--- src/rtl/ram_arb_pkg.sv ---
// Shared types and constants for the two-client block-RAM port arbiter.
package ram_arb_pkg;

   // Number of requesting clients sharing the RAM ports.
   localparam int NUM_CLIENTS = 2;

   // Supported block-RAM read latencies (cycles from port-B enable to data).
   localparam int RD_LAT_MIN = 1;
   localparam int RD_LAT_MAX = 2;

   // Controller state: zero-fill after reset, then normal arbitration.
   typedef enum logic {
      INIT = 1'b0,
      RUN  = 1'b1
   } state_t;

endpackage

--- src/rtl/ram_port_arbiter_rr_arb2.sv ---
// Two-way round-robin arbiter. A lone requester always wins; on a tie the
// client holding the pointer wins. The pointer flips to the other client
// after every grant that the parent commits through upd_i.
module rr_arb2
   import ram_arb_pkg::*;
(
   input  logic                   clk_i,
   input  logic                   rst_i,
   input  logic [NUM_CLIENTS-1:0] req_i,
   input  logic                   upd_i,
   output logic [NUM_CLIENTS-1:0] gnt_o
);

   logic ptr_q;
   logic ptr_d;

   // Grant selection: pass a single request through, break ties with the pointer.
   always_comb begin
      gnt_o = req_i;
      if (req_i == 2'b11) begin
         gnt_o = ptr_q ? 2'b10 : 2'b01;
      end
   end

   // Pointer update: after a committed grant, favour the client that lost.
   always_comb begin
      ptr_d = ptr_q;
      if (upd_i && (gnt_o != 2'b00)) begin
         ptr_d = gnt_o[0];
      end
   end

   // Pointer register, back to client 0 on reset.
   always_ff @(posedge clk_i) begin
      if (rst_i) begin
         ptr_q <= 1'b0;
      end else begin
         ptr_q <= ptr_d;
      end
   end

endmodule

--- src/rtl/ram_port_arbiter.sv ---
// Two-client controller for a simple dual-port block RAM. Zero-fills the RAM
// after reset, then arbitrates the write port and read port independently,
// registers accepted requests onto the RAM ports and routes read data back
// to the issuing client through a tag pipeline matched to the read latency.
//
// Handshake: a request from client i is taken when c_req_valid[i] and
// c_req_ready[i] are both high at a rising clock edge; ready is combinational
// from the request inputs and may drop or rise in any cycle. Responses are a
// one-cycle c_rsp_valid pulse with no backpressure.
module ram_port_arbiter
   import ram_arb_pkg::*;
#(
   parameter int ADDR_W  = 6,
   parameter int DATA_W  = 8,
   parameter int RD_LAT  = 1,
   parameter int INIT_EN = 1
) (
   input  logic                          sys_clk,
   input  logic                          sys_rst,
   input  logic [NUM_CLIENTS-1:0]        c_req_valid,
   input  logic [NUM_CLIENTS-1:0]        c_req_we,
   input  logic [NUM_CLIENTS*ADDR_W-1:0] c_req_addr,
   input  logic [NUM_CLIENTS*DATA_W-1:0] c_req_wdata,
   output logic [NUM_CLIENTS-1:0]        c_req_ready,
   output logic [NUM_CLIENTS-1:0]        c_rsp_valid,
   output logic [DATA_W-1:0]             c_rsp_rdata,
   output logic                          init_done,
   output logic                          ram_wr_en,
   output logic                          ram_wr_we,
   output logic [ADDR_W-1:0]             ram_wr_addr,
   output logic [DATA_W-1:0]             ram_wr_data,
   output logic                          ram_rd_en,
   output logic [ADDR_W-1:0]             ram_rd_addr,
   input  logic [DATA_W-1:0]             ram_rd_data
);

   // Out-of-range latencies are clamped into the supported window.
   localparam int LAT = (RD_LAT < RD_LAT_MIN) ? RD_LAT_MIN :
                        (RD_LAT > RD_LAT_MAX) ? RD_LAT_MAX : RD_LAT;

   localparam logic [ADDR_W-1:0] FILL_ONE  = {{(ADDR_W-1){1'b0}}, 1'b1};
   localparam logic [ADDR_W-1:0] FILL_LAST = {ADDR_W{1'b1}};

   state_t                  state_q, state_d;
   logic [ADDR_W-1:0]       fill_cnt_q, fill_cnt_d;
   logic                    init_done_q;

   logic [NUM_CLIENTS-1:0]  wr_req, rd_req;
   logic [NUM_CLIENTS-1:0]  wr_gnt, rd_gnt;
   logic [NUM_CLIENTS-1:0]  wr_acc, rd_acc;
   logic [ADDR_W-1:0]       wr_win_addr, rd_win_addr;
   logic [DATA_W-1:0]       wr_win_data;
   logic                    run;
   logic                    conflict;

   logic                    ram_wr_en_q, ram_wr_en_d;
   logic [ADDR_W-1:0]       ram_wr_addr_q, ram_wr_addr_d;
   logic [DATA_W-1:0]       ram_wr_data_q, ram_wr_data_d;
   logic                    ram_rd_en_q, ram_rd_en_d;
   logic [ADDR_W-1:0]       ram_rd_addr_q, ram_rd_addr_d;

   // Stage 0 lines up with ram_rd_en; stage LAT lines up with ram_rd_data.
   logic [LAT:0]            tag_vld_q, tag_vld_d;
   logic [LAT:0]            tag_id_q, tag_id_d;

   assign run    = (state_q == RUN);
   assign wr_req = c_req_valid & c_req_we;
   assign rd_req = c_req_valid & ~c_req_we;

   rr_arb2 u_wr_arb (
      .clk_i (sys_clk),
      .rst_i (sys_rst),
      .req_i (wr_req),
      .upd_i (run),
      .gnt_o (wr_gnt)
   );

   rr_arb2 u_rd_arb (
      .clk_i (sys_clk),
      .rst_i (sys_rst),
      .req_i (rd_req),
      .upd_i (run && !conflict),
      .gnt_o (rd_gnt)
   );

   // Winner address/data muxes and the same-address read/write conflict compare.
   always_comb begin
      wr_win_addr = wr_gnt[1] ? c_req_addr[ADDR_W +: ADDR_W]  : c_req_addr[0 +: ADDR_W];
      wr_win_data = wr_gnt[1] ? c_req_wdata[DATA_W +: DATA_W] : c_req_wdata[0 +: DATA_W];
      rd_win_addr = rd_gnt[1] ? c_req_addr[ADDR_W +: ADDR_W]  : c_req_addr[0 +: ADDR_W];
      conflict    = (wr_gnt != 2'b00) && (rd_gnt != 2'b00) && (wr_win_addr == rd_win_addr);
      wr_acc      = run ? wr_gnt : 2'b00;
      rd_acc      = (run && !conflict) ? rd_gnt : 2'b00;
      c_req_ready = wr_acc | rd_acc;
   end

   // Next state: INIT walks the fill counter (or leaves at once when fill is off).
   always_comb begin
      state_d    = state_q;
      fill_cnt_d = fill_cnt_q;
      case (state_q)
         INIT: begin
            if (INIT_EN != 0) begin
               fill_cnt_d = fill_cnt_q + FILL_ONE;
               if (fill_cnt_q == FILL_LAST) begin
                  state_d = RUN;
               end
            end else begin
               state_d = RUN;
            end
         end
         RUN: begin
            state_d = RUN;
         end
         default: begin
            state_d = INIT;
         end
      endcase
   end

   // Next RAM port values: fill writes in INIT, accepted requests in RUN.
   always_comb begin
      ram_wr_en_d   = 1'b0;
      ram_wr_addr_d = ram_wr_addr_q;
      ram_wr_data_d = ram_wr_data_q;
      ram_rd_en_d   = 1'b0;
      ram_rd_addr_d = ram_rd_addr_q;
      if (state_q == INIT) begin
         if (INIT_EN != 0) begin
            ram_wr_en_d   = 1'b1;
            ram_wr_addr_d = fill_cnt_q;
            ram_wr_data_d = '0;
         end
      end else if (wr_acc != 2'b00) begin
         ram_wr_en_d   = 1'b1;
         ram_wr_addr_d = wr_win_addr;
         ram_wr_data_d = wr_win_data;
      end
      if (rd_acc != 2'b00) begin
         ram_rd_en_d   = 1'b1;
         ram_rd_addr_d = rd_win_addr;
      end
   end

   // Tag pipeline: shift the issuing client id along with each read.
   always_comb begin
      tag_vld_d = {tag_vld_q[LAT-1:0], (rd_acc != 2'b00)};
      tag_id_d  = {tag_id_q[LAT-1:0], rd_acc[1]};
   end

   // State, counter, RAM port and tag registers; reset clears all of them.
   always_ff @(posedge sys_clk) begin
      if (sys_rst) begin
         state_q       <= INIT;
         fill_cnt_q    <= '0;
         init_done_q   <= 1'b0;
         ram_wr_en_q   <= 1'b0;
         ram_wr_addr_q <= '0;
         ram_wr_data_q <= '0;
         ram_rd_en_q   <= 1'b0;
         ram_rd_addr_q <= '0;
         tag_vld_q     <= '0;
         tag_id_q      <= '0;
      end else begin
         state_q       <= state_d;
         fill_cnt_q    <= fill_cnt_d;
         init_done_q   <= (state_q == RUN);
         ram_wr_en_q   <= ram_wr_en_d;
         ram_wr_addr_q <= ram_wr_addr_d;
         ram_wr_data_q <= ram_wr_data_d;
         ram_rd_en_q   <= ram_rd_en_d;
         ram_rd_addr_q <= ram_rd_addr_d;
         tag_vld_q     <= tag_vld_d;
         tag_id_q      <= tag_id_d;
      end
   end

   // Response routing: data is qualified by the tag leaving the pipeline.
   always_comb begin
      c_rsp_valid = 2'b00;
      c_rsp_rdata = '0;
      if (tag_vld_q[LAT]) begin
         c_rsp_valid[tag_id_q[LAT]] = 1'b1;
         c_rsp_rdata                = ram_rd_data;
      end
   end

   assign init_done   = init_done_q;
   assign ram_wr_en   = ram_wr_en_q;
   assign ram_wr_we   = ram_wr_en_q;
   assign ram_wr_addr = ram_wr_addr_q;
   assign ram_wr_data = ram_wr_data_q;
   assign ram_rd_en   = ram_rd_en_q;
   assign ram_rd_addr = ram_rd_addr_q;

endmodule
--- config.mk ---
export PLATFORM = ihp-sg13g2
export DESIGN_NAME = ram_port_arbiter
export DESIGN_NICKNAME = d
export VERILOG_FILES = /design/src/rtl/ram_arb_pkg.sv /design/src/rtl/ram_port_arbiter_rr_arb2.sv /design/src/rtl/ram_port_arbiter.sv
export SDC_FILE = /design/constraint.sdc
export NUM_CORES = 1
export LEC_CHECK = 0
export ABC_CLOCK_PERIOD_IN_PS = 1600
export BUFFER_PORTS_ARGS = -buffer_cell sg13g2_buf_4
export CAP_MARGIN = 20
export CORE_UTILIZATION = 35
export CTS_BUF_LIST = sg13g2_buf_4 sg13g2_buf_8
export CTS_CLUSTER_DIAMETER = 80
export DETAILED_ROUTE_END_ITERATION = 12
export GPL_ROUTABILITY_DRIVEN = 0
export HOLD_SLACK_MARGIN = 0.03
export PLACE_DENSITY = 0.67
export SETUP_SLACK_MARGIN = 0.1
export SLEW_MARGIN = 0
export SYNTH_ARGS = -nofsm -noshare
export SYNTH_HDL_FRONTEND = slang
export SYNTH_HIERARCHICAL = 1
export SYNTH_SLANG_ARGS = --single-unit
--- constraint.sdc ---
create_clock -name sys_clk -period 1.6 [get_ports sys_clk]
set_input_delay 0.08 -clock sys_clk [delete_from_list [all_inputs] [get_ports sys_clk]]
set_output_delay 0.08 -clock sys_clk [all_outputs]
set_load 0.03 [all_outputs]
# Yosys cells after proc, flatten, opt, wreduce, memory -nomap -nowiden
# Index checks and enable logic that the tools add are counted.
totals:
  out_inout_bits: 36
  word_cells: 57
  memories: 0
  ram_bits: 0
  input_bits: 42
  mem_bits_ro: 0
  ff_bits: 36
  latch_bits: 0
op_classes:
  bitwise_logic: 5
  n_mul: 0
  n_shift: 0
  n_reduce_logical: 12
  n_addsub: 1
  n_div: 0
  n_eq_ne: 5
  magnitude_cmp: 2
  n_mux: 20
op_table:
  columns: ["op", "count"]
  rows:
  - ["$mux 6", 4]
  - ["$mux 8", 2]
  - ["$mux 2", 7]
  - ["$reduce_bool 2->1", 4]
  - ["$add 6x1->6 const B", 1]
  - ["$eq 6x6->1", 1]
  - ["$eq 6x6->1 const B", 1]
  - ["$logic_and 1x1->1", 6]
  - ["$mux 1", 5]
  - ["$and 2x2->2", 2]
  - ["$eq 2x2->1 const B", 2]
  - ["$lt 1x2->1 const B", 1]
  - ["$ne 2x1->1 const B", 1]
  - ["$not 2->2", 1]
  - ["$or 2x2->2", 1]
  - ["$pmux 1 s2", 1]
  - ["$reduce_or 2->1", 1]
  - ["$demux 1 s1", 1]
  - ["$ge 1x1->1 const B", 1]
  - ["$logic_not 1->1", 1]
  - ["$not 1->1", 1]

# Longest topological paths before layout
# Gate-level depths: netlist of run 1.
depth:
  depth_word: 12
  depth_mapped: 11
  depth_no_buf: 10

# Cells and area by module
# Netlist of run 1, hierarchy kept.
by_module_without_submodules:
  columns: ["mod", "n_inst", "area_each_um2", "cells_each"]
  rows:
  - ["ram_port_arbiter", 1, 3353.0, 219]
  - ["rr_arb2", 2, 125.2, 10]

# Worst setup path before layout of run 1
# No wires, ideal clock.
synth_path:
  path_kind: "reg-to-reg"
  startpoint: "register u_wr_arb.ptr_q"
  endpoint: "register u_rd_arb.ptr_q"
  n_path_buf: 1
  path_stages_with_launch: 10
  arrival_time_ps: 1022
  setup_time_ps: 122
  slack_ps: 456
  cell_sequence: "dfrbpq_1 -> nand2b_1 -> and2_1 -> buf_2 -> inv_2 -> a21o_1 -> a21o_1 -> a21oi_2 -> nand3b_1 -> a21oi_1"
synth_between:
  elab_chain_cells: 8
  word_cells_on_any_way: 10
  cone_classes: "1 x eq/ne; 3 x mux; 6 x reduce/logical"
synth_rtl:
  columns: ["element", "line_no", "rtl"]
  rows:
  - ["start, declared", "ram_port_arbiter_rr_arb2.sv:14", "logic ptr_q;"]
  - ["start signal, assigned", "ram_port_arbiter_rr_arb2.sv:38", "ptr_q <= ptr_d;"]
  - ["$mux 2 (*)", "ram_port_arbiter_rr_arb2.sv:21", "gnt_o = ptr_q ? 2'b10 : 2'b01;"]
  - ["$mux 2 (*)", "ram_port_arbiter_rr_arb2.sv:20", "if (req_i == 2'b11) begin"]
  - ["via wr_gnt[1]", "ram_port_arbiter.sv:49", "logic [NUM_CLIENTS-1:0] wr_gnt, rd_gnt;"]
  - ["$mux 6 or $reduce_bool 2->1 (tied branches)", "ram_port_arbiter.sv:88, ram_port_arbiter.sv:91", null]
  - ["$eq 6x6->1 or $logic_and 1x1->1 (tied branches)", "ram_port_arbiter.sv:91", "conflict = (wr_gnt != 2'b00) && (rd_gnt != 2'b00) && (wr_win_addr == rd_win_addr);"]
  - ["$logic_and 1x1->1 (*)", "ram_port_arbiter.sv:91", null]
  - ["$logic_not 1->1 (*)", "ram_port_arbiter.sv:82", ".upd_i (run && !conflict),"]
  - ["$logic_and 1x1->1 (*)", "ram_port_arbiter.sv:82", null]
  - ["$logic_and 1x1->1 (*)", "ram_port_arbiter_rr_arb2.sv:28", "if (upd_i && (gnt_o != 2'b00)) begin"]
  - ["end signal, assigned", "ram_port_arbiter_rr_arb2.sv:38", null]
  - ["end, declared", "ram_port_arbiter_rr_arb2.sv:14", null]
# Mark *: on every way through the listed nets, which the timed path passes. The rest lies on a longest branch.
# A chain may end at the register's enable or synchronous reset.

# Worst setup path in the final report of run 1
layout_path:
  startpoint: "register u_rd_arb.ptr_q"
  endpoint: "output c_req_ready[0]"
layout_between:
  elab_chain_cells: 9
  word_cells_on_any_way: 11
  cone_classes: "1 x eq/ne; 4 x mux; 1 x bitwise; 5 x reduce/logical"
layout_rtl:
  columns: ["element", "line_no", "rtl"]
  rows:
  - ["$mux 2 (*)", "ram_port_arbiter_rr_arb2.sv:21", null]
  - ["$mux 2 (*)", "ram_port_arbiter_rr_arb2.sv:20", null]
  - ["via rd_gnt[0]", "ram_port_arbiter.sv:49", null]
  - ["$reduce_bool 2->1", "ram_port_arbiter.sv:91", null]
  - ["$logic_and 1x1->1 (2 in series)", "ram_port_arbiter.sv:91", null]
  - ["$logic_not 1->1", "ram_port_arbiter.sv:93", "rd_acc = (run && !conflict) ? rd_gnt : 2'b00;"]
  - ["$logic_and 1x1->1", "ram_port_arbiter.sv:93", null]
  - ["$mux 2 (*)", "ram_port_arbiter.sv:93", null]
  - ["$or 2x2->2 (*)", "ram_port_arbiter.sv:94", "c_req_ready = wr_acc | rd_acc;"]
  - ["end, declared", "ram_port_arbiter.sv:24", "output logic [NUM_CLIENTS-1:0] c_req_ready,"]
# Marks and branches as above.

==> results of run 1 <==
-- worst min-delay path by stage --
| stage | start | to | slack (ns) | cells after the start |
|---|---|---|---|---|
| after floorplan | sys_rst | u_rd_arb/ptr_q$_SDFFE_PP0P_ | 0.13 | 1 |
| after global placement | sys_rst | u_wr_arb/ptr_q$_SDFFE_PP0P_ | 0.25 | 2 |
| after detailed placement | sys_rst | ram_wr_en$_SDFF_PP0_ | 0.25 | 2 |
| after CTS | c_req_wdata[12] | ram_wr_data[4]$_SDFFE_PP0P_ | 0.1 | 5 |
| after global routing | c_req_we[0] | u_rd_arb/ptr_q$_SDFFE_PP0P_ | 0.09 | 4 |
| final | c_req_we[0] | u_rd_arb/ptr_q$_SDFFE_PP0P_ | 0.11 | 4 |
-- where the power goes --
part | switching (mW) | total, mW | internal (mW)
sequential | 0.00608 | 1.20 | 1.19
clock | 0.205 | 0.420 | 0.215
combinational | 0.0893 | 0.185 | 0.0960
-- metal layers --
layer / global-route usage (%) / vias up / wire length (um)
Metal1: - / 1057 / -
Metal5: 0 / - / 0
Metal4: 0.152 / 0 / 135
Metal3: 8.44 / 29 / 3150
Metal2: 18.0 / 826 / 5050
-- final cells by class --
| type | instances | share of cell area [%] |
|---|---|---|
| clock inverters | 5 | 0.523 |
| repair buffers | 101 | 25.0 |
| flip-flops and latches | 35 | 33.0 |
| inverters | 13 | 1.46 |
| clock buffers | 9 | 2.51 |
| multi-input cells | 175 | 32.7 |
| tie cells | 35 | 4.88 |
-- cells in the final DEF (no fill, tap or decap) --
| cell type | n |
|---|---|
| sg13g2_a21o_1 | 3 |
| sg13g2_xor2_1 | 6 |
| sg13g2_dlygate4sd3_1 | 1 |
| sg13g2_nand2b_1 | 5 |
| sg13g2_nand3b_1 | 6 |
| sg13g2_and2_2 | 1 |
| sg13g2_a21oi_2 | 5 |
| sg13g2_tiehi | 35 |
| sg13g2_and3_1 | 1 |
| sg13g2_inv_1 | 17 |
| sg13g2_buf_1 | 23 |
| sg13g2_nor2_1 | 26 |
| sg13g2_and4_1 | 2 |
| sg13g2_nor2b_1 | 6 |
| sg13g2_nor3_1 | 1 |
| sg13g2_and2_1 | 14 |
| sg13g2_inv_4 | 1 |
| sg13g2_dfrbpq_1 | 34 |
| sg13g2_buf_4 | 86 |
| sg13g2_xnor2_1 | 5 |
| sg13g2_o21ai_1 | 12 |
| sg13g2_a221oi_1 | 6 |
| sg13g2_nor3_2 | 1 |
| sg13g2_dfrbpq_2 | 1 |
| sg13g2_mux2_1 | 5 |
| sg13g2_nand2_1 | 34 |
| sg13g2_nand3_1 | 1 |
| sg13g2_nand4_1 | 1 |
| sg13g2_a21oi_1 | 34 |
-- per-stage QoR --
step,setup WS (ns),util [%],power [mW],cells,instance area (sq um)
2_1_floorplan,0.456,-,1.30,271,3840
3_3_place_gp,0.246,50.0,1.39,350,4960
3_5_place_dp,0.173,50.0,1.39,350,4960
4_1_cts,0.161,51.8,1.81,365,5130
5_1_grt,0.0985,52.6,1.88,373,5210
6_report,0.257,52.6,1.81,373,5210
-- logic make-up (layout without fill, tap and decap cells) --
kind of cell	after synthesis	count (layout)	synth area share [%]
DFF	35	35	47.6
xor gates and xnor gates	11	11	4.43
buffers and inverters	26	128	4.93
and+or+nand+nor	99	99	23.2
muxes	5	5	2.52
other	3	35	0.604
AOI/OAI and AO/OA	60	60	16.8
-- state kept, by name (all words and copies together), names as in the netlist --
signal / flops
fill_cnt_q: 6
init_done: 1
ram_rd_addr: 6
ram_wr_addr: 6
ram_wr_data: 8
ram_wr_en: 1
run: 1
tag_id_q: 2
tag_vld_q: 2
u_rd_arb/ptr_q: 1
u_wr_arb/ptr_q: 1
-- critical path: stages (launching register included) --
cell and delay [ns]:
sg13g2_dfrbpq_1 0.20, sg13g2_a21oi_1 0.20, sg13g2_and4_1 0.22, sg13g2_a21oi_2 0.08, sg13g2_o21ai_1 0.14, sg13g2_a21oi_2 0.09
sg13g2_buf_4 0.11
-- what timing repair did --
item | CTS | global route
hold endpoints to repair | 3 | 0
pin swaps | 0 | 1
cloned | 0 | 0
hold buffers | 1 | 0
setup endpoints to repair | 1 | 8
gates resized for setup | 1 | 4
setup buffers | 0 | 8
==> impl_metrics.env, run 1 <==
export IMPL_grt_use_total_pct=6.36
export IMPL_worst_ir_drop_vdd_mv=8.45
export IMPL_netlist_instances=239
export IMPL_floorplan_die_width_um=136
export IMPL_initial_utilization_pct=36.4
export IMPL_netlist_top_cells_area="sg13g2_dfrbpq_1, sg13g2_a21oi_1, sg13g2_nand2_1"
export IMPL_port_buffer_count=77
export IMPL_synthMostInstantiatedCell="sg13g2_a21oi_1"
export IMPL_yosys_most_used_dff="sg13g2_dfrbpq_1"
export IMPL_grt_pass1_wl_um=12700
export IMPL_clock_fmax_mhz=745
export IMPL_globalRoute_totalOverflow=0
export IMPL_critPathKind="reg2out"
export IMPL_via_per_inst=5.13
export IMPL_ff2ff_path_depth=5
export IMPL_core_area_sq_um=9910
export IMPL_fin_crit_sh_pct=83.9
export IMPL_start_point_of_the_critical_path="u_rd_arb/ptr_q$_SDFFE_PP0P_"
export IMPL_syn2layout_area_growth_pct=44.5
export IMPL_wire_per_inst_um=22.4
export IMPL_io_pins=78
export IMPL_floorplan_tapcells=0
export IMPL_synth_common_cells="sg13g2_a21oi_1, sg13g2_dfrbpq_1, sg13g2_nand2_1"
export IMPL_crit_path_max_fanout=6
export IMPL_power_density_nw_per_um2=347
export IMPL_fill_cells=593
export IMPL_worst_hold_slack_across_all_endpoints_ns=0.109
export IMPL_register_area_sq_um=1720
export IMPL_route_vias_total=1912
export IMPL_wirelength_um=8340
export IMPL_row_count=26
export IMPL_synth_yosys_warnings=5
export IMPL_clk_pin_slew_ns=0.04
export IMPL_fanout_violations=0
export IMPL_data_required_time_at_the_worst_endpoint_ns=1.52
export IMPL_yosys_area_top_type="sg13g2_dfrbpq_1"
export IMPL_place_detailed_hpwl_um=6820
export IMPL_worstHoldPathType="in2reg"
export IMPL_synth_seq_cells=35
export IMPL_cp_endpoint="c_req_ready[0]"
export IMPL_drc_errors_left=0
export IMPL_multi_input_comb_area_sq_um=1700
export IMPL_timing_final_crit_period_ns=1.34
export IMPL_cts_buffers_inserted=9
export IMPL_outcome="finished, final reports clean"
export IMPL_rsz0062_at_grt="no"
export IMPL_final_hold_violating_endpoints=0
export IMPL_fin_tns_setup_ns=0
export IMPL_synth_top_area_share_pct=47.6
export IMPL_cts_tree="built"
export IMPL_drtIter0Drc=150
export IMPL_insertedDiodeCount=0
export IMPL_die_height_um=136
export IMPL_syn_area_sq_um=3600
export IMPL_layout_nets=412
export IMPL_clk_root_buffer_cell="sg13g2_buf_4"
export IMPL_number_of_global_route_vias_before_repair=1902
export IMPL_timing_max_transition_violations_final=0
export IMPL_dieArea_sq_um=18600
export IMPL_synth_avg_cell_area_sq_um=15.1
export IMPL_tritoncts_num_sinks=35
export IMPL_headroom_to_the_max_slew_limit_pct=88.2
export IMPL_skew_pair_late_insertion_delay_ns=0.22
export IMPL_cp_arrival_ns=1.26
export IMPL_cts_htree_levels=3
export IMPL_post_route_cells_drive_above_1_share_pct=25.5
export IMPL_drt_pass1_iter_count=4
export IMPL_post_synth_num_cell_types=27
export IMPL_antenna_found_initial=0
export IMPL_timing_final_setup_violations=0
export IMPL_worstSetupEndpointType="output pin"
export IMPL_clock_skew_final_ns=0.00286
export IMPL_reg2reg_from="u_rd_arb/ptr_q$_SDFFE_PP0P_"
export IMPL_worst_slew_pin_transition_ns=0.297
export IMPL_max_clock_path_buffers=2
export IMPL_max_cap_violations=0
export IMPL_antenna_violating_nets_post_route=0
export IMPL_regToRegSetupSlack_ns=0.31
export IMPL_leakage_nw=320
export IMPL_part_of_the_yosys_area_used_for_sequential_elements_pct=47.6
export IMPL_worstReg2RegEnd="ram_rd_addr[2]$_SDFFE_PP0P_"
export IMPL_worst_setup_path_start_kind="flip-flop"
export IMPL_grt_max_degree=9
No activity file was read; power rests on OpenSTA's default activity.
==> run 2, diff against run 1 <==
--- a/config.mk
+++ b/config.mk
@@ -5,7 +5,7 @@
 export SDC_FILE = /design/constraint.sdc
 export NUM_CORES = 1
 export LEC_CHECK = 0
-export ABC_CLOCK_PERIOD_IN_PS = 1600
+export ABC_CLOCK_PERIOD_IN_PS = 1400
 export BUFFER_PORTS_ARGS = -buffer_cell sg13g2_buf_4
 export CAP_MARGIN = 20
 export CORE_UTILIZATION = 35
==> constraint.sdc (replaced) <==
create_clock -name sys_clk -period 1.4 [get_ports sys_clk]
set_input_delay 0.07 -clock sys_clk [delete_from_list [all_inputs] [get_ports sys_clk]]
set_output_delay 0.07 -clock sys_clk [all_outputs]
set_load 0.03 [all_outputs]
==> run 2 against run 1 <==
Combinational power increased by 18%. Non-clock buffer count increased by 6. Cell count up 1.6%. Clock skew is 0.00081 ns higher. Sequential share of layout area down 0.37 points. Via count up 3.1%. Total power grew 15%. Clock power up 15%. Register-to-register slack worse by 0.10 ns. First-iteration DRC count shrank 28%. Critical path depth up 1.
==> impl_metrics.env, run 2 (synthesis results as in run 1) <==
export IMPL_timing_final_setup_violations=0
export IMPL_rsz0062_at_grt="yes"
export IMPL_data_required_time_at_the_worst_endpoint_ns=1.33
export IMPL_syn2layout_area_growth_pct=46.3
export IMPL_die_height_um=136
export IMPL_drt_pass1_iter_count=4
export IMPL_worst_ir_drop_vdd_mv=3.60
export IMPL_final_hold_violating_endpoints=0
export IMPL_layout_nets=418
export IMPL_regToRegSetupSlack_ns=0.21
export IMPL_post_route_cells_drive_above_1_share_pct=26.4
export IMPL_port_buffer_count=77
export IMPL_skew_pair_late_insertion_delay_ns=0.22
export IMPL_drtIter0Drc=108
export IMPL_antenna_found_initial=0
export IMPL_worst_setup_path_start_kind="flip-flop"
export IMPL_leakage_nw=320
export IMPL_worstHoldPathType="in2reg"
export IMPL_timing_final_ws_setup_ns=0.132
export IMPL_power_density_nw_per_um2=393
export IMPL_floorplan_tapcells=0
export IMPL_finalPower_mw=2.07
export IMPL_layout_commonest_cell="sg13g2_buf_4"
export IMPL_wirelength_um=8280
export IMPL_globalRoute_totalOverflow=0
export IMPL_post_place_worst_slack_ns=0.0609
export IMPL_dieArea_sq_um=18600
export IMPL_top_layer_used="Metal5"
export IMPL_placed_area_sq_um=4970
export IMPL_end_of_the_worst_hold_path="u_rd_arb/ptr_q$_SDFFE_PP0P_"
export IMPL_crit_path_max_fanout=6
export IMPL_max_cap_violations=0
export IMPL_clock_fmax_mhz=789
export IMPL_worst_path_largest_cell_delay_ns=0.20
export IMPL_ff2ff_path_depth=9
export IMPL_fin_tns_setup_ns=0
export IMPL_headroom_to_the_max_slew_limit_pct=92.7
export IMPL_grt_max_degree=9
export IMPL_core_area_sq_um=9910
export IMPL_layout_cells_most_common_list="sg13g2_buf_4, sg13g2_tiehi, sg13g2_nand2_1"
export IMPL_insertedDiodeCount=0
export IMPL_outcome="finished, final reports clean"
export IMPL_finalNonFillerCells=379
export IMPL_place_detailed_instances=352
export IMPL_worstReg2RegEnd="ram_rd_addr[5]$_SDFFE_PP0P_"
export IMPL_clk_pin_slew_ns=0.04
export IMPL_worst_hold_slack_across_all_endpoints_ns=0.0972
export IMPL_reg2reg_from="u_wr_arb/ptr_q$_SDFFE_PP0P_"
export IMPL_grt_pass1_wl_um=12300
export IMPL_critPathKind="reg2out"
export IMPL_post_route_cell_area_sq_um=5270
export IMPL_cts_tree="built"
export IMPL_final_util_pct=53.2
export IMPL_hold_start="c_req_we[0]"
export IMPL_routed_wl_metal3_um=3180
export IMPL_slowest_stage="sg13g2_dfrbpq_2"
export IMPL_cp_arrival_ns=1.20
export IMPL_cts_buffers_inserted=9
export IMPL_largest_register_ffs=8
export IMPL_timing_max_transition_violations_final=0
export IMPL_drc_errors_left=0
export IMPL_floorplan_die_width_um=136
export IMPL_hold_path_depth=4
export IMPL_via_per_inst=5.20
export IMPL_clock_skew_final_ns=0.00367
export IMPL_metal4WireLength_um=178
export IMPL_route_vias_total=1972
export IMPL_timing_final_crit_period_ns=1.27
export IMPL_worstSetupEndpointType="output pin"
export IMPL_crit_path_cell_trace="nand2b_1, and2_2, o21ai_1, a21oi_2, o21ai_1, a21oi_2, buf_8"
export IMPL_fin_crit_sh_pct=90.6
export IMPL_place_detailed_hpwl_um=6820
export IMPL_worst_slew_pin_transition_ns=0.182
export IMPL_fanout_violations=0
export IMPL_grt_use_total_pct=6.09
export IMPL_route_layer_metal2_wl_um=4910
export IMPL_antenna_violating_nets_post_route=0
export IMPL_row_count=26
export IMPL_io_pins=78
export IMPL_max_clock_path_buffers=2
export IMPL_tritoncts_num_sinks=35
export IMPL_wire_per_inst_um=21.9
export IMPL_initial_utilization_pct=36.4
export IMPL_number_of_global_route_vias_before_repair=1856
export IMPL_clk_root_buffer_cell="sg13g2_buf_4"
export IMPL_cp_top_family="compound AO/OA/AOI/OAI gates"
export IMPL_cp_buffers_inverters=1
export IMPL_cts_htree_levels=3
==> run 2: cell types whose count changed in the layout (fill, tap and decap cells not counted) <==
cell	change
sg13g2_a21oi_1	-1
sg13g2_a21oi_2	+1
sg13g2_and2_1	-1
sg13g2_and2_2	+1
sg13g2_buf_1	+4
sg13g2_buf_2	+2
sg13g2_buf_4	-1
sg13g2_buf_8	+1
sg13g2_dfrbpq_1	-1
sg13g2_dfrbpq_2	+1
==> run 2: tightest hold or removal path: stages <==
cell             delay [ns]
sg13g2_buf_4           0.07
sg13g2_nor2b_1         0.05
sg13g2_nand3b_1        0.05
sg13g2_a21oi_1         0.05
==> run 2: worst max path at each step <==
stage | from | end | slack [ns] | cells past startpoint
2_1_floorplan | u_wr_arb/ptr_q$_SDFFE_PP0P_ | u_rd_arb/ptr_q$_SDFFE_PP0P_ | 0.26 | 9
3_3_place_gp | c_req_valid[0] | ram_rd_addr[4]$_SDFFE_PP0P_ | 0.12 | 8
3_5_place_dp | c_req_valid[0] | ram_rd_addr[5]$_SDFFE_PP0P_ | 0.06 | 8
4_1_cts | u_rd_arb/ptr_q$_SDFFE_PP0P_ | c_req_ready[0] | 0.10 | 7
5_1_grt | u_wr_arb/ptr_q$_SDFFE_PP0P_ | c_req_ready[0] | 0.05 | 8
6_report | u_rd_arb/ptr_q$_SDFFE_PP0P_ | c_req_ready[0] | 0.13 | 7
==> run 2: cell type report <==
class | count | area, sq um
clock buffers | 9 | 131
inverters | 13 | 76.2
clock inverters | 5 | 27.2
flip-flops and latches | 35 | 1720
fillers | 581 | 4630
multi-input cells | 175 | 1710
repair buffers | 107 | 1360
tie cells | 35 | 254
==> run 2: per-layer routing <==
| layer | vias up | track usage, % |
|---|---|---|
| Metal1 | 1070 | - |
| Metal2 | 860 | 17.3 |
| Metal3 | 39 | 8.15 |
| Metal4 | 3 | 0 |
| Metal5 | - | 0 |
==> run 2: repair_timing <==
action                     4_1_cts  5_1_grt
pin swaps                        1        4
setup endpoints to repair        2        8
hold buffers                     1        0
resized for setup                4        6
hold endpoints to repair         5        0
setup buffers                    1       11
cloned                           0        0
==> run 2: where the power goes <==
group	switching, mW	total (mW)	internal (mW)
Combinational	0.105	0.218	0.113
Sequential	0.00704	1.37	1.36
Clock	0.235	0.481	0.246
==> run 3, diff against run 2 <==
--- a/config.mk
+++ b/config.mk
@@ -9,11 +9,9 @@
 export BUFFER_PORTS_ARGS = -buffer_cell sg13g2_buf_4
 export CAP_MARGIN = 20
 export CORE_UTILIZATION = 35
-export CTS_BUF_LIST = sg13g2_buf_4 sg13g2_buf_8
 export CTS_CLUSTER_DIAMETER = 80
 export DETAILED_ROUTE_END_ITERATION = 12
 export GPL_ROUTABILITY_DRIVEN = 0
-export HOLD_SLACK_MARGIN = 0.03
 export PLACE_DENSITY = 0.67
 export SETUP_SLACK_MARGIN = 0.1
 export SLEW_MARGIN = 0
==> run 3 against run 2 <==
First-iteration DRC count rose by 23%. Global-route usage barely moved. Highest routed layer is now Metal4. Combinational power hardly changed. Flip-flop and latch count is the same. Setup slack better by 0.0024 ns. Total power about the same. Critical path type unchanged.
==> impl_metrics.env, run 3 (synthesis results as in run 1) <==
export IMPL_worst_path_largest_cell_delay_ns=0.20
export IMPL_wirelength_um=8260
export IMPL_tritoncts_num_sinks=35
export IMPL_floorplan_tapcells=0
export IMPL_outcome="finished, final reports clean"
export IMPL_crit_path_max_fanout=6
export IMPL_layout_commonest_cell="sg13g2_buf_4"
export IMPL_fill_cells=581
export IMPL_globalRoute_totalOverflow=0
export IMPL_rsz0062_at_grt="yes"
export IMPL_regToRegSetupSlack_ns=0.20
export IMPL_drt_pass1_iter_count=4
export IMPL_routed_wl_metal3_um=3160
export IMPL_reg2reg_from="u_wr_arb/ptr_q$_SDFFE_PP0P_"
export IMPL_layout_nets=417
export IMPL_cp_arrival_ns=1.20
export IMPL_crit_path_cell_trace="nand2b_1, and2_2, inv_4, a21o_1, a21oi_2, o21ai_1, a21oi_2, buf_8"
export IMPL_critPathKind="reg2out"
export IMPL_worst_ir_drop_vdd_mv=3.59
export IMPL_fin_crit_sh_pct=90.4
export IMPL_max_clock_path_buffers=2
export IMPL_ff2ff_path_depth=9
export IMPL_insertedDiodeCount=0
export IMPL_post_cts_hold_buffer_count=0
export IMPL_cts_tree="built"
export IMPL_clock_fmax_mhz=790
export IMPL_wire_per_inst_um=21.9
export IMPL_placed_area_sq_um=4970
export IMPL_clk_pin_slew_ns=0.04
export IMPL_post_route_cell_area_sq_um=5260
export IMPL_worst_hold_slack_across_all_endpoints_ns=0.0146
export IMPL_antenna_found_initial=0
export IMPL_cp_buffers_inverters=2
export IMPL_cts_buffers_inserted=9
export IMPL_fanout_violations=0
export IMPL_cp_top_family="compound AO/OA/AOI/OAI gates"
export IMPL_leakage_nw=321
export IMPL_route_vias_total=1948
export IMPL_worst_slew_pin_transition_ns=0.185
export IMPL_io_pins=78
export IMPL_cp_common_cell="sg13g2_a21oi_2"
export IMPL_initial_utilization_pct=36.4
export IMPL_power_density_nw_per_um2=394
export IMPL_clock_skew_final_ns=0.00370
export IMPL_final_hold_violating_endpoints=0
export IMPL_final_util_pct=53.1
export IMPL_worstReg2RegEnd="ram_rd_addr[5]$_SDFFE_PP0P_"
export IMPL_layout_cells_most_common_list="sg13g2_buf_4, sg13g2_tiehi, sg13g2_nand2_1"
export IMPL_row_count=26
export IMPL_drtIter0Drc=133
export IMPL_place_detailed_instances=352
export IMPL_number_of_global_route_vias_before_repair=1849
export IMPL_cts_htree_levels=3
export IMPL_drc_errors_left=0
export IMPL_hold_path_depth=2
export IMPL_route_layer_metal2_wl_um=4950
export IMPL_place_detailed_hpwl_um=6820
export IMPL_finalNonFillerCells=378
export IMPL_worstSetupEndpointType="output pin"
export IMPL_core_area_sq_um=9910
export IMPL_die_height_um=136
export IMPL_grt_use_total_pct=6.09
export IMPL_fin_tns_setup_ns=0
export IMPL_timing_final_crit_period_ns=1.27
export IMPL_post_route_cells_drive_above_1_share_pct=26.5
export IMPL_headroom_to_the_max_slew_limit_pct=92.6
export IMPL_port_buffer_count=77
export IMPL_via_per_inst=5.15
export IMPL_slowest_stage="sg13g2_dfrbpq_2"
export IMPL_timing_final_setup_violations=0
export IMPL_largest_register_ffs=8
export IMPL_worstHoldPathType="in2reg"
export IMPL_metal4WireLength_um=152
export IMPL_floorplan_die_width_um=136
export IMPL_worst_setup_path_start_kind="flip-flop"
export IMPL_timing_max_transition_violations_final=0
export IMPL_dieArea_sq_um=18600
export IMPL_skew_pair_late_insertion_delay_ns=0.22
export IMPL_max_cap_violations=0
export IMPL_clk_root_buffer_cell="sg13g2_buf_4"
export IMPL_end_of_the_worst_hold_path="u_wr_arb/ptr_q$_SDFFE_PP0P_"
export IMPL_grt_max_degree=9
export IMPL_data_required_time_at_the_worst_endpoint_ns=1.33
export IMPL_antenna_violating_nets_post_route=0
export IMPL_syn2layout_area_growth_pct=45.9
export IMPL_grt_pass1_wl_um=12300
export IMPL_hold_start="sys_rst"
-- run 3: cell count changes in the layout (fill, tap and decap cells not counted), sizes merged --
cell	change
dlygate4sd3	-1
-- run 3: metal layers --
layer   track usage (%)  vias to the layer above  part of all wire [%]
Metal1                -                     1067                     -
Metal2             17.3                      840                    60
Metal3             8.13                       41                    38
Metal4                0                        0                   1.8
Metal5                0                        -                     0
-- run 3: what timing repair did --
item / 4_1_cts / 5_1_grt
endpoints found under the setup margin: 2 / 8
gates resized for setup: 4 / 6
pin swaps: 1 / 4
setup buffers: 1 / 11
-- run 3: power breakdown --
part / total, mW / internal, mW / switching, mW
combinational: 0.216 / 0.112 / 0.105
sequential: 1.37 / 1.36 / 0.00715
clock: 0.481 / 0.246 / 0.235
total: 2.07 / 1.72 / 0.347
-- run 3: how the worst max path moves through the flow --
stage	start	endpoint	slack (ns)	cells after the start
2_1_floorplan	u_wr_arb/ptr_q$_SDFFE_PP0P_	u_rd_arb/ptr_q$_SDFFE_PP0P_	0.26	9
4_1_cts	u_rd_arb/ptr_q$_SDFFE_PP0P_	c_req_ready[0]	0.10	7
5_1_grt	u_wr_arb/ptr_q$_SDFFE_PP0P_	c_req_ready[0]	0.05	8
3_5_place_dp	c_req_valid[0]	ram_rd_addr[5]$_SDFFE_PP0P_	0.06	8
6_report	u_wr_arb/ptr_q$_SDFFE_PP0P_	c_req_ready[0]	0.13	8
3_3_place_gp	c_req_valid[0]	ram_rd_addr[4]$_SDFFE_PP0P_	0.12	8
-- run 3: through the flow --
step / setup WS [ns] / power [mW]
finish: 0.134 / 2.07
detailed placement: 0.0609 / 1.59
CTS: 0.101 / 2.08
global route: 0.0514 / 2.15
floorplan: 0.256 / 1.49
global placement: 0.118 / 1.59
-- run 3: worst register-to-register path, delay by kind of cell, from the launching register on --
kind            cells  stage delay (ns)
compound gates      4             0.41
buf+inv             3             0.22
flops               1             0.20
simple gates        2             0.22
-- run 3: area by class of cell --
class / instances / area [sq um] / share of cell area, %
Clock inverter: 5 / 27.2 / 0.518
Sequential cell: 35 / 1720 / 32.7
Clock buffer: 9 / 131 / 2.49
Inverter: 13 / 76.2 / 1.45
Tie cell: 35 / 254 / 4.83
Multi-Input combinational cell: 175 / 1710 / 32.5
Timing Repair Buffer: 106 / 1340 / 25.5
